===== src/rtl/aes_round_sequencer.sv =====
// aes_round_sequencer
// Iterative AES encryption round controller. Accepts one 128-bit plaintext
// block, applies the initial AddRoundKey, then drives an external round unit
// once per round (SubBytes/ShiftRows/MixColumns, MixColumns skipped on the last
// round). AddRoundKey is applied to each round result here, and the ciphertext
// is returned through a valid/ready handshake.
//
// Ports:
//   clk, rst              clock, synchronous active-high reset
//   in_valid/in_ready     plaintext handshake, in_data (byte 0 at [127:120])
//   out_valid/out_ready   ciphertext handshake, out_data (0 when not valid)
//   rk_idx/rk             round-key index and same-cycle key from the key store
//   ru_req/ru_ack         round unit handshake
//   ru_last               current round is the final one (no MixColumns)
//   ru_state/ru_result    state to the round unit and its result
//   busy                  a block is in flight or waiting to be collected
module aes_round_sequencer #(
  parameter int unsigned NR = 10
) (
  input  logic         clk,
  input  logic         rst,
  input  logic         in_valid,
  output logic         in_ready,
  input  logic [127:0] in_data,
  output logic         out_valid,
  input  logic         out_ready,
  output logic [127:0] out_data,
  output logic [3:0]   rk_idx,
  input  logic [127:0] rk,
  output logic         ru_req,
  output logic         ru_last,
  output logic [127:0] ru_state,
  input  logic         ru_ack,
  input  logic [127:0] ru_result,
  output logic         busy
);

  if (!(NR == 10 || NR == 12 || NR == 14)) begin : g_bad_nr
    $error("aes_round_sequencer: NR must be 10, 12 or 14");
  end

  localparam logic [3:0] LastRnd = 4'(NR);

  typedef enum logic [1:0] {StIdle, StRound, StDone} state_e;

  state_e       state_q, state_d;
  logic [127:0] st_q, st_d;
  logic [3:0]   rnd_q, rnd_d;

  always_comb begin
    state_d   = state_q;
    st_d      = st_q;
    rnd_d     = rnd_q;
    in_ready  = 1'b0;
    out_valid = 1'b0;
    out_data  = '0;
    rk_idx    = '0;
    ru_req    = 1'b0;
    ru_last   = 1'b0;
    ru_state  = '0;
    busy      = 1'b0;
    unique case (state_q)
      StIdle: begin
        in_ready = 1'b1;
        if (in_valid) begin
          // Initial AddRoundKey with key 0 (rk_idx is 0 in this state).
          st_d    = in_data ^ rk;
          rnd_d   = 4'd1;
          state_d = StRound;
        end
      end
      StRound: begin
        busy     = 1'b1;
        ru_req   = 1'b1;
        ru_state = st_q;
        rk_idx   = rnd_q;
        ru_last  = (rnd_q == LastRnd);
        if (ru_ack) begin
          st_d = ru_result ^ rk;
          if (rnd_q == LastRnd) begin
            state_d = StDone;
          end else begin
            // ru_req stays high: the next round is requested straight away.
            rnd_d = rnd_q + 4'd1;
          end
        end
      end
      StDone: begin
        busy      = 1'b1;
        out_valid = 1'b1;
        out_data  = st_q;
        // in_ready stays low here, so a new block waits one cycle minimum.
        if (out_ready) begin
          state_d = StIdle;
          rnd_d   = '0;
        end
      end
      default: state_d = StIdle;
    endcase
  end

  always_ff @(posedge clk) begin
    if (rst) begin
      state_q <= StIdle;
      st_q    <= '0;
      rnd_q   <= '0;
    end else begin
      state_q <= state_d;
      st_q    <= st_d;
      rnd_q   <= rnd_d;
    end
  end

endmodule


===== config.mk =====
export PLATFORM = ihp-sg13g2
export DESIGN_NAME = aes_round_sequencer
export DESIGN_NICKNAME = d
export VERILOG_FILES = /design/src/rtl/aes_round_sequencer.sv
export SDC_FILE = /design/constraint.sdc
export NUM_CORES = 1
export LEC_CHECK = 0
export BUFFER_PORTS_ARGS = -buffer_cell sg13g2_buf_4
export CORE_MARGIN = 22
export CORE_UTILIZATION = 35
export CTS_CLUSTER_DIAMETER = 30
export CTS_CLUSTER_SIZE = 8
export DETAILED_ROUTE_END_ITERATION = 8
export PLACE_DENSITY_LB_ADDON = 0.1
export SETUP_SLACK_MARGIN = 0.05
export SKIP_CTS_REPAIR_TIMING = 1
export SLEW_MARGIN = 20
export SYNTH_ARGS = -nofsm -noshare
export SYNTH_HDL_FRONTEND = slang
export SYNTH_SLANG_ARGS = --single-unit

===== constraint.sdc =====
create_clock -name clk -period 1.41 [get_ports clk]
set_clock_uncertainty 0.15 [all_clocks]
set_input_delay 0.282 -clock clk [delete_from_list [all_inputs] [get_ports clk]]
set_output_delay 0.282 -clock clk [all_outputs]
set_load 0.02 [all_outputs]

== After elaboration in Yosys (flattened, before gate mapping) ==
Index checks and enable logic that the tools add are counted.
Word-level totals
  register bits after elaboration: 134
  logic and storage cells: 42
  input bits: 389
  output and inout bits: 265
Cells by class
  muxes and demuxes: 21
  reduce and logical (&&, ||, !) cells: 7
  equality and inequality tests: 8
  bitwise operators: 2
  add/subtract/negate cells: 1
Operators with widths (number)
  two-way mux 128 bit: 4
  case mux 128 bit (2 select lines): 1
  bitwise XOR 128 bit: 2
  two-way mux 4 bit: 5
  case mux 4 bit (3 select lines): 1
  inequality test 2 bit (second input constant): 5
  two-way mux 2 bit: 4
  case mux 2 bit (3 select lines): 1
  two-way mux 1 bit: 5
  AND reduction 5 bit: 1
  adder 4 x 1 -> 4 bit (second input constant): 1
  == test 4 bit (second input constant): 1
  AND reduction 4 bit: 1
  AND reduction 3 bit: 1
  nonzero test 3 bit: 1
  == test 2 x 1 -> 1 bit (second input constant): 1
  == test 2 bit (second input constant): 1
  zero test 2 bit: 1
  nonzero test 2 bit: 1
  OR reduction 2 bit: 1

== Logic depth before layout (Yosys ltp) ==
Gate-level depths: netlist of the first run.
  depth after elaboration: 4
  depth in mapped cells: 9
  depth with buffers taken out: 6

== Worst setup path after synthesis of the first run ==
Ideal clock, no wire load.
  kind: register to output
  from: register state_q[1]
  to: output port ru_state[100]
  cell stages (with the launch flop): 10
  slack: 26 ps
  arrival: 952 ps
  path buffers: 5
  required time: 978 ps
  cell sequence: dfrbpq_1 -> buf_16 -> inv_8 -> nand2_2 -> inv_8 -> buf_16 -> buf_16 -> buf_8 -> buf_8 -> and2_1
Between the ends
  cells in the longest elaborated chain, start to end: 2
RTL lines
  start: declaration: line 46  | state_e state_q, state_d;
  start signal: assignment: line 104  | state_q <= StIdle;
  start signal: assignment: line 108  | state_q <= state_d;
  == test 2 x 1 -> 1 bit: line 62  | unique case (state_q)
  two-way mux 128 bit: line 62
  end: declaration: line 32  | output logic [127:0] ru_state,
Every way passes these cells.

== Worst setup path after layout of the first run ==
  from: register state_q[1]
  to: output port out_data[80]
Between the ends
  cells in the longest elaborated chain, start to end: 2
RTL lines
  == test 2 bit: line 62
  two-way mux 128 bit: line 62
  end: declaration: line 27  | output logic [127:0] out_data,
Every way passes these cells.

==> results.cfg, run 1 <==
[run_status]
status = complete, but fails checks
violations = max-fanout violations, negative setup slack

[floorplan]
chipHeight_um = 264
die-area_um2 = 69900
coreArea_um2 = 48300
dieWidth_um = 264
start_util_pct = 35.2
n_tap_cell = 0
ios = 654
fp-row-count = 58

[power]
p_total_mw = 13.2
peakVddDrop_uv = 14100
power_density_nw_per_um2 = 395
leakagePower_nw = 1370

[finish]
utilization_pct = 69.1
mostFrequentLayoutCells = buf_4, buf_8, and2_1
layout_commonest_cell = buf_4
drive_gt1_share_pct = 44.8
area_growth_pct = 96.2
fill_cells = 2230
antenna_cells = 0
finalNetCount = 2423

[cts]
clk_pin_slew_worst_paths_ps = 30
cts_buffer_depth = 3
cts_buffers = 49
cts.sinks = 134
cts_max_level = 5
clkLatencyLatePin_ps = 370
cts-root-buf = buf_8
cts_tree = done

[synth]
synth.distinct_cells = 27
syn_inst = 1029
avgSynthCellArea_um2 = 16.5
synth_warnings = 1
ys_ff_latch = 134
synth_seq_area_share_pct = 38.6
synth_area_um2 = 17000

[detailed_routing]
first_pass_iters = 4
drt_iter0_drc = 366
ant_nets = 0
num_vias = 10029
drc = 0
viasPerCell = 4.92
routedWlPerCell_um = 32.1
routed_wl_um = 65300

[setup_path]
rrSetupSlack_ps = -70
start_kind = flip-flop
cpMostUsedCell = buf_4
rr_worst_depth = 10
cp_max_fo = 5
worstPathRequired_ps = 980
r2r_end = st_q[29]$_SDFFE_PP0P_
cpMaxStageDelayCell = dfrbpq_2
worstPathArrival_ps = 1290
path_class = flip-flop to output port
r2r_start = state_q[1]$_SDFFE_PP0P_
endpoint_kind = output port
cp_cell_sequence = nor2b_2 > buf_8 > buf_4 > buf_2 > and2_1 > buf_4
slowest_delay_ps = 230

[place]
finalWeightedCongestion = 0.641
port_buffers = 653
hpwl_um = 54400

[timing]
report.final.setup_viol = 275
drv_fanout = 1
period_share_pct = 122
max_slew_margin_pct = 89.8
post-route-min-period_ps = 1720
rsz0062_at_grt = true
max_freq_ghz = 0.580
worstMarginPinSlew_ps = 256
hold_viol = 0
hold_slack_ps = 3.05
slew_viol_final = 0
worst_slack_ps = -315

[grt]
grt_overflow = 0
grt_usage_pct = 11.1
grt_start_max_net_pins = 17
antenna_found_initial = 0
grt_pass1_vias = 10390
grt_pass1_wl_um = 84400

[worst_hold_path]
hold_depth = 3
min_to = st_q[27]$_SDFFE_PP0P_
hp-class = primary input to flip-flop
min_from = rk[27]

[job]
cap_violations = 0
## layout make-up
class / count / area (µm²) / share of cell area [%]
sequential: 134 / 6570 / 19.7
inverter: 6 / 58.1 / 0.174
timing repair buffer: 898 / 15000 / 45.1
clock buffer: 49 / 1500 / 4.51
multi-input combinational: 811 / 9180 / 27.5
clock inverter: 6 / 32.7 / 0.0979
tie: 134 / 973 / 2.92
## registers in the layout, summed over array words and instances (netlist names)
signal,flops
st_q,128
rnd_q,4
state_q,2
## metal layers
metal	vias up	wire length [µm]	global-route usage [%]
Metal2	4593	33600	25.2
Metal3	93	31000	19.8
Metal1	5343	-	-
Metal4	0	784	0.0563
Metal5	-	0	0
## cells in the mapped netlist (all sizes together)
library cell	number	area [µm²]
a21oi	4	41.7
o21ai	132	1200
nor2b	3	27.2
nand2	132	962
a221oi	3	43.5
nor3	1	9.07
nor4	3	32.7
and2	259	2350
dfrbpq	134	6560
mux2	130	2360
nor2	8	58.1
tiehi	1	7.26
nand2b	2	18.1
nand3b	1	12.7
buf	77	1360
inv	6	58.1
or2	3	27.2
nand3	2	18.1
xnor2	128	1860
## stage by stage
stage                     area (µm²)  setup slack [ps]  instances  TNS (ps)
after floorplan                18100              56.6       1162         0
after global placement         28000           -0.0669       1878   -0.0669
after detailed placement       28000              -205       1881     -3120
after CTS                      29600              -595       1936    -94040
after global routing           33400              -398       2038    -94020
final                          33400              -315       2038    -63070
## worst max-delay path by stage
stage                                       start                    end  slack [ps]
after detailed placement  state_q[1]$_SDFFE_PP0P_  st_q[99]$_SDFFE_PP0P_        -200
final                     state_q[1]$_SDFFE_PP0P_           out_data[80]        -310
after CTS                 state_q[1]$_SDFFE_PP0P_           ru_state[46]        -590
after global routing      state_q[1]$_SDFFE_PP0P_           out_data[33]        -400
after global placement    state_q[1]$_SDFFE_PP0P_           out_data[95]       -0.07
after floorplan           state_q[1]$_SDFFE_PP0P_          ru_state[100]          60
## report_power, final
| part | switching (mW) | internal, mW | total [mW] |
|---|---|---|---|
| Sequential | 0.196 | 5.60 | 5.79 |
| Combinational | 0.939 | 1.63 | 2.57 |
| Clock | 1.43 | 3.37 | 4.81 |
## cell families after synthesis
kind of cell | share of synthesized area [%]
XOR/XNOR | 10.9
flip-flops | 38.6
buffers and inverters | 8.33
other | 0.0427
AO/OA/AOI/OAI | 7.54
multiplexers | 13.9
AND/OR/NAND/NOR | 20.7
## critical path, delay by kind of cell, from the launching register on
kind / cells / cell delay, ps
buffers and inverters: 4 / 410
and+or+nand+nor: 2 / 270
DFF: 1 / 230
No activity file was read; power rests on OpenSTA's default activity.
==> run 2: changes to the inputs <==
--- a/config.mk
+++ b/config.mk
@@ -18,3 +18,4 @@
 export SYNTH_ARGS = -nofsm -noshare
 export SYNTH_HDL_FRONTEND = slang
 export SYNTH_SLANG_ARGS = --single-unit
+export TNS_END_PERCENT = 20
==> results.cfg, run 2 (synthesis results as in run 1) <==
[detailed_routing]
drt_iter0_drc = 450
maxUsedRoutingLayer = Metal4
wl_metal3_um = 29300
drt-metal2-wl_um = 35100
num_vias = 10173
routedWlPerCell_um = 32.7
metal4RoutedLength_um = 1210
ant_nets = 0
first_pass_iters = 4
routed_wl_um = 65600
viasPerCell = 5.06
drc = 0

[cts]
clkLatencyLatePin_ps = 360
cts_tree = done
cts-root-buf = buf_8
clk_pin_slew_worst_paths_ps = 20
cts_buffer_depth = 3
cts_max_level = 5
cts_buffers = 49
cts.sinks = 134

[job]
cap_violations = 0

[grt]
grt_pass1_wl_um = 84300
grt_start_max_net_pins = 17
grt_usage_pct = 11.1
grt_overflow = 0
grt_pass1_vias = 10482
antenna_found_initial = 0

[finish]
fill_cells = 2196
drive_gt1_share_pct = 42.9
mostFrequentLayoutCells = buf_4, buf_8, and2_1
layout_commonest_cell = buf_4
regArea_um2 = 6570
final_cells = 2010
top_register = st_q
top_regs = st_q: 128 flops, rnd_q: 4 flops, state_q: 2 flops
largest_reg_flops = 128
finalNetCount = 2395
area_growth_pct = 97.3
multiInputGateArea_um2 = 9080
antenna_cells = 0

[timing]
slew_viol_final = 0
drv_fanout = 1
hold_viol = 0
worstMarginPinSlew_ps = 214
hold_slack_ps = 4.85
report.final.setup_viol = 264
max_slew_margin_pct = 91.4
worst_slack_ps = -287
max_freq_ghz = 0.589
post-route-min-period_ps = 1700
rsz0062_at_grt = true
period_share_pct = 120

[setup_path]
worstPathArrival_ps = 1260
endpoint_kind = output port
cp_max_fo = 8
worstPathRequired_ps = 980
start_kind = flip-flop
path_class = flip-flop to output port

[power]
power_density_nw_per_um2 = 392
swShare_pct = 19.3
pwr-share-seq_pct = 44.1
leakagePower_nw = 1380
pwr-share-clk_pct = 36.1
p_total_mw = 13.2
combPwrFrac_pct = 19.7
peakVddDrop_uv = 18600
p_switching_mw = 2.54
internal_power_mw = 10.6

[place]
port_buffers = 653
finalWeightedCongestion = 0.646
placedCellCount = 1877
hpwl_um = 53800

[run_status]
violations = max-fanout violations, negative setup slack
status = complete, but fails checks

[floorplan]
coreArea_um2 = 48300
die-area_um2 = 69900
fp-row-count = 58
ios = 654
start_util_pct = 35.2
dieWidth_um = 264
chipHeight_um = 264
n_tap_cell = 0

[worst_hold_path]
hp-class = primary input to flip-flop
run 2: cell types whose count changed in the layout (fill, tap and decap cells not counted), sizes merged:
cell         before  now
dlygate4sd3      77   70
buf             870  849
run 2: metrics by stage:
step	utilization (%)	setup WS [ps]	setup TNS [ps]	cell area [µm²]
floorplan	-	40.5	0	18000
global placement	57.7	-53.6	-1260	27900
detailed placement	57.7	-159	-3710	27900
CTS	60.9	-491	-93210	29400
global route	69.5	-377	-79920	33600
finish	69.5	-287	-54810	33600
run 2: final cells by class:
type | instances | share of cell area [%]
repair buffers | 870 | 45.7
multi-input cells | 811 | 27.1
flip-flops and latches | 134 | 19.6
clock buffers | 49 | 4.48
tie cells | 134 | 2.90
inverters | 6 | 0.173
clock inverters | 6 | 0.0973
run 2: routing by layer:
metal | GRT usage, % | vias up
Metal1 | - | 5292
Metal2 | 26.0 | 4703
Metal3 | 18.9 | 178
Metal4 | 0.182 | 0
Metal5 | 0 | -
run 2: critical path, stage by stage (launching register included):
cell and delay (ps):
dfrbpq_2 220, nor2b_2 160, buf_8 120, buf_2 100, buf_8 80, and2_1 100, buf_4 110
run 2: power by group through the flow:
stage	registers, mW	logic [mW]	clock network (mW)
2_1_floorplan	5.73	1.12	0
3_3_place_gp	5.84	2.13	0
3_5_place_dp	5.84	2.15	0
4_1_cts	5.80	2.16	4.82
5_1_grt	5.84	2.76	5.00
6_report	5.80	2.60	4.75
run 2: worst paths after layout:
| path | slack, ps | to | from | cells after the start |
|---|---|---|---|---|
| hold / removal | 5 | st_q[43]$_SDFFE_PP0P_ | rk[43] | 3 |
| setup reg to reg | 40 | st_q[13]$_SDFFE_PP0P_ | state_q[1]$_SDFFE_PP0P_ | 9 |
| setup / recovery | -290 | out_data[9] | state_q[1]$_SDFFE_PP0P_ | 6 |
| hold reg to reg | 140 | st_q[81]$_SDFFE_PP0P_ | st_q[81]$_SDFFE_PP0P_ | 2 |
==> run 3: changes to the inputs <==
--- a/config.mk
+++ b/config.mk
@@ -11,7 +11,9 @@
 export CTS_CLUSTER_DIAMETER = 30
 export CTS_CLUSTER_SIZE = 8
 export DETAILED_ROUTE_END_ITERATION = 8
+export HOLD_SLACK_MARGIN = 0.08
 export PLACE_DENSITY_LB_ADDON = 0.1
+export REMOVE_ABC_BUFFERS = 1
 export SETUP_SLACK_MARGIN = 0.05
 export SKIP_CTS_REPAIR_TIMING = 1
 export SLEW_MARGIN = 20
==> results.cfg, run 3 (synthesis results as in run 1) <==
[floorplan]
ios = 654
start_util_pct = 35.2
n_tap_cell = 0
dieWidth_um = 264
die-area_um2 = 69900
chipHeight_um = 264
fp-row-count = 58
coreArea_um2 = 48300

[detailed_routing]
drt_iter0_drc = 495
routedWlPerCell_um = 32.1
viasPerCell = 5.02
first_pass_iters = 5
routed_wl_um = 69000
num_vias = 10811
drc = 0
ant_nets = 0

[cts]
cts_tree = done
cts_max_level = 5
cts_buffers = 49
clk_pin_slew_worst_paths_ps = 30
cts_buffer_depth = 3
clkLatencyLatePin_ps = 370
cts-root-buf = buf_8
cts.sinks = 134

[finish]
final_cells = 2153
largest_reg_flops = 128
top_regs = st_q: 128 flops, rnd_q: 4 flops, state_q: 2 flops
antenna_cells = 0
layout_commonest_cell = buf_4
finalNetCount = 2538
mostFrequentLayoutCells = buf_4, and2_1, buf_8
top_register = st_q
utilization_pct = 73.5
fin_area_um2 = 35500
area_growth_pct = 109
drive_gt1_share_pct = 39.4

[timing]
slew_viol_final = 0
fin_tns_setup_ps = -61180
report.final.setup_viol = 284
worstMarginPinSlew_ps = 205
drv_fanout = 1
hold_viol = 0
period_share_pct = 123
max_slew_margin_pct = 91.8
max_freq_ghz = 0.578
post-route-min-period_ps = 1730
worst_slack_ps = -320
hold_slack_ps = 83.3
rsz0062_at_grt = true

[power]
peakVddDrop_uv = 18800
leakagePower_nw = 1300
power_density_nw_per_um2 = 380
p_total_mw = 13.5

[place]
hpwl_um = 54000
port_buffers = 653
dp_slack_ps = -95.1
finalWeightedCongestion = 0.639
placedCellCount = 1871
place_area_um2 = 27900

[run_status]
status = complete, but fails checks
violations = max-fanout violations, negative setup slack

[job]
cap_violations = 0

[grt]
grt_overflow = 0
grt_usage_pct = 11.3
antenna_found_initial = 0
grt_start_max_net_pins = 17
grt_pass1_wl_um = 85900
grt_pass1_vias = 10444

[setup_path]
path_class = flip-flop to output port
cp_max_fo = 8
worstPathRequired_ps = 980
start_kind = flip-flop
worstPathArrival_ps = 1300
endpoint_kind = output port

[worst_hold_path]
hp-class = primary input to flip-flop
==> run 3: power by group <==
group          internal, mW  total [mW]  switching [mW]
logic                  1.88        2.90            1.02
clock network          3.37        4.80            1.43
registers              5.60        5.78           0.188
==> run 3: final timing paths <==
kind / startpoint / end / slack [ps] / depth (start not counted)
setup / recovery: state_q[1]$_SDFFE_PP0P_ / ru_state[70] / -320 / 9
hold / removal: ru_result[7] / st_q[7]$_SDFFE_PP0P_ / 80 / 4
setup reg to reg: state_q[1]$_SDFFE_PP0P_ / st_q[3]$_SDFFE_PP0P_ / -160 / 12
hold reg to reg: st_q[21]$_SDFFE_PP0P_ / st_q[21]$_SDFFE_PP0P_ / 140 / 2
==> run 3: routing by layer <==
layer   track usage [%]  wire length (µm)  up-vias
Metal5                0                 0        -
Metal3             19.4             30800      206
Metal1                -                 -     5576
Metal2             26.4             36900     5029
Metal4           0.0563              1340        0
==> run 3: critical path, stage by stage (launching register included) <==
cell,delay [ps]
dfrbpq_2,190
buf_8,80
inv_8,20
nand2_2,80
inv_8,90
buf_16,100
buf_16,80
buf_16,70
and2_1,130
buf_8,100
==> run 3: cell type report <==
| class | count | area [µm²] |
|---|---|---|
| sequential | 134 | 6570 |
| inverter | 6 | 58.1 |
| fill | 2012 | 12800 |
| clock buffer | 49 | 1500 |
| tie | 134 | 973 |
| timing repair buffer | 1013 | 17300 |
| multi-input combinational | 811 | 9050 |
| clock inverter | 6 | 32.7 |
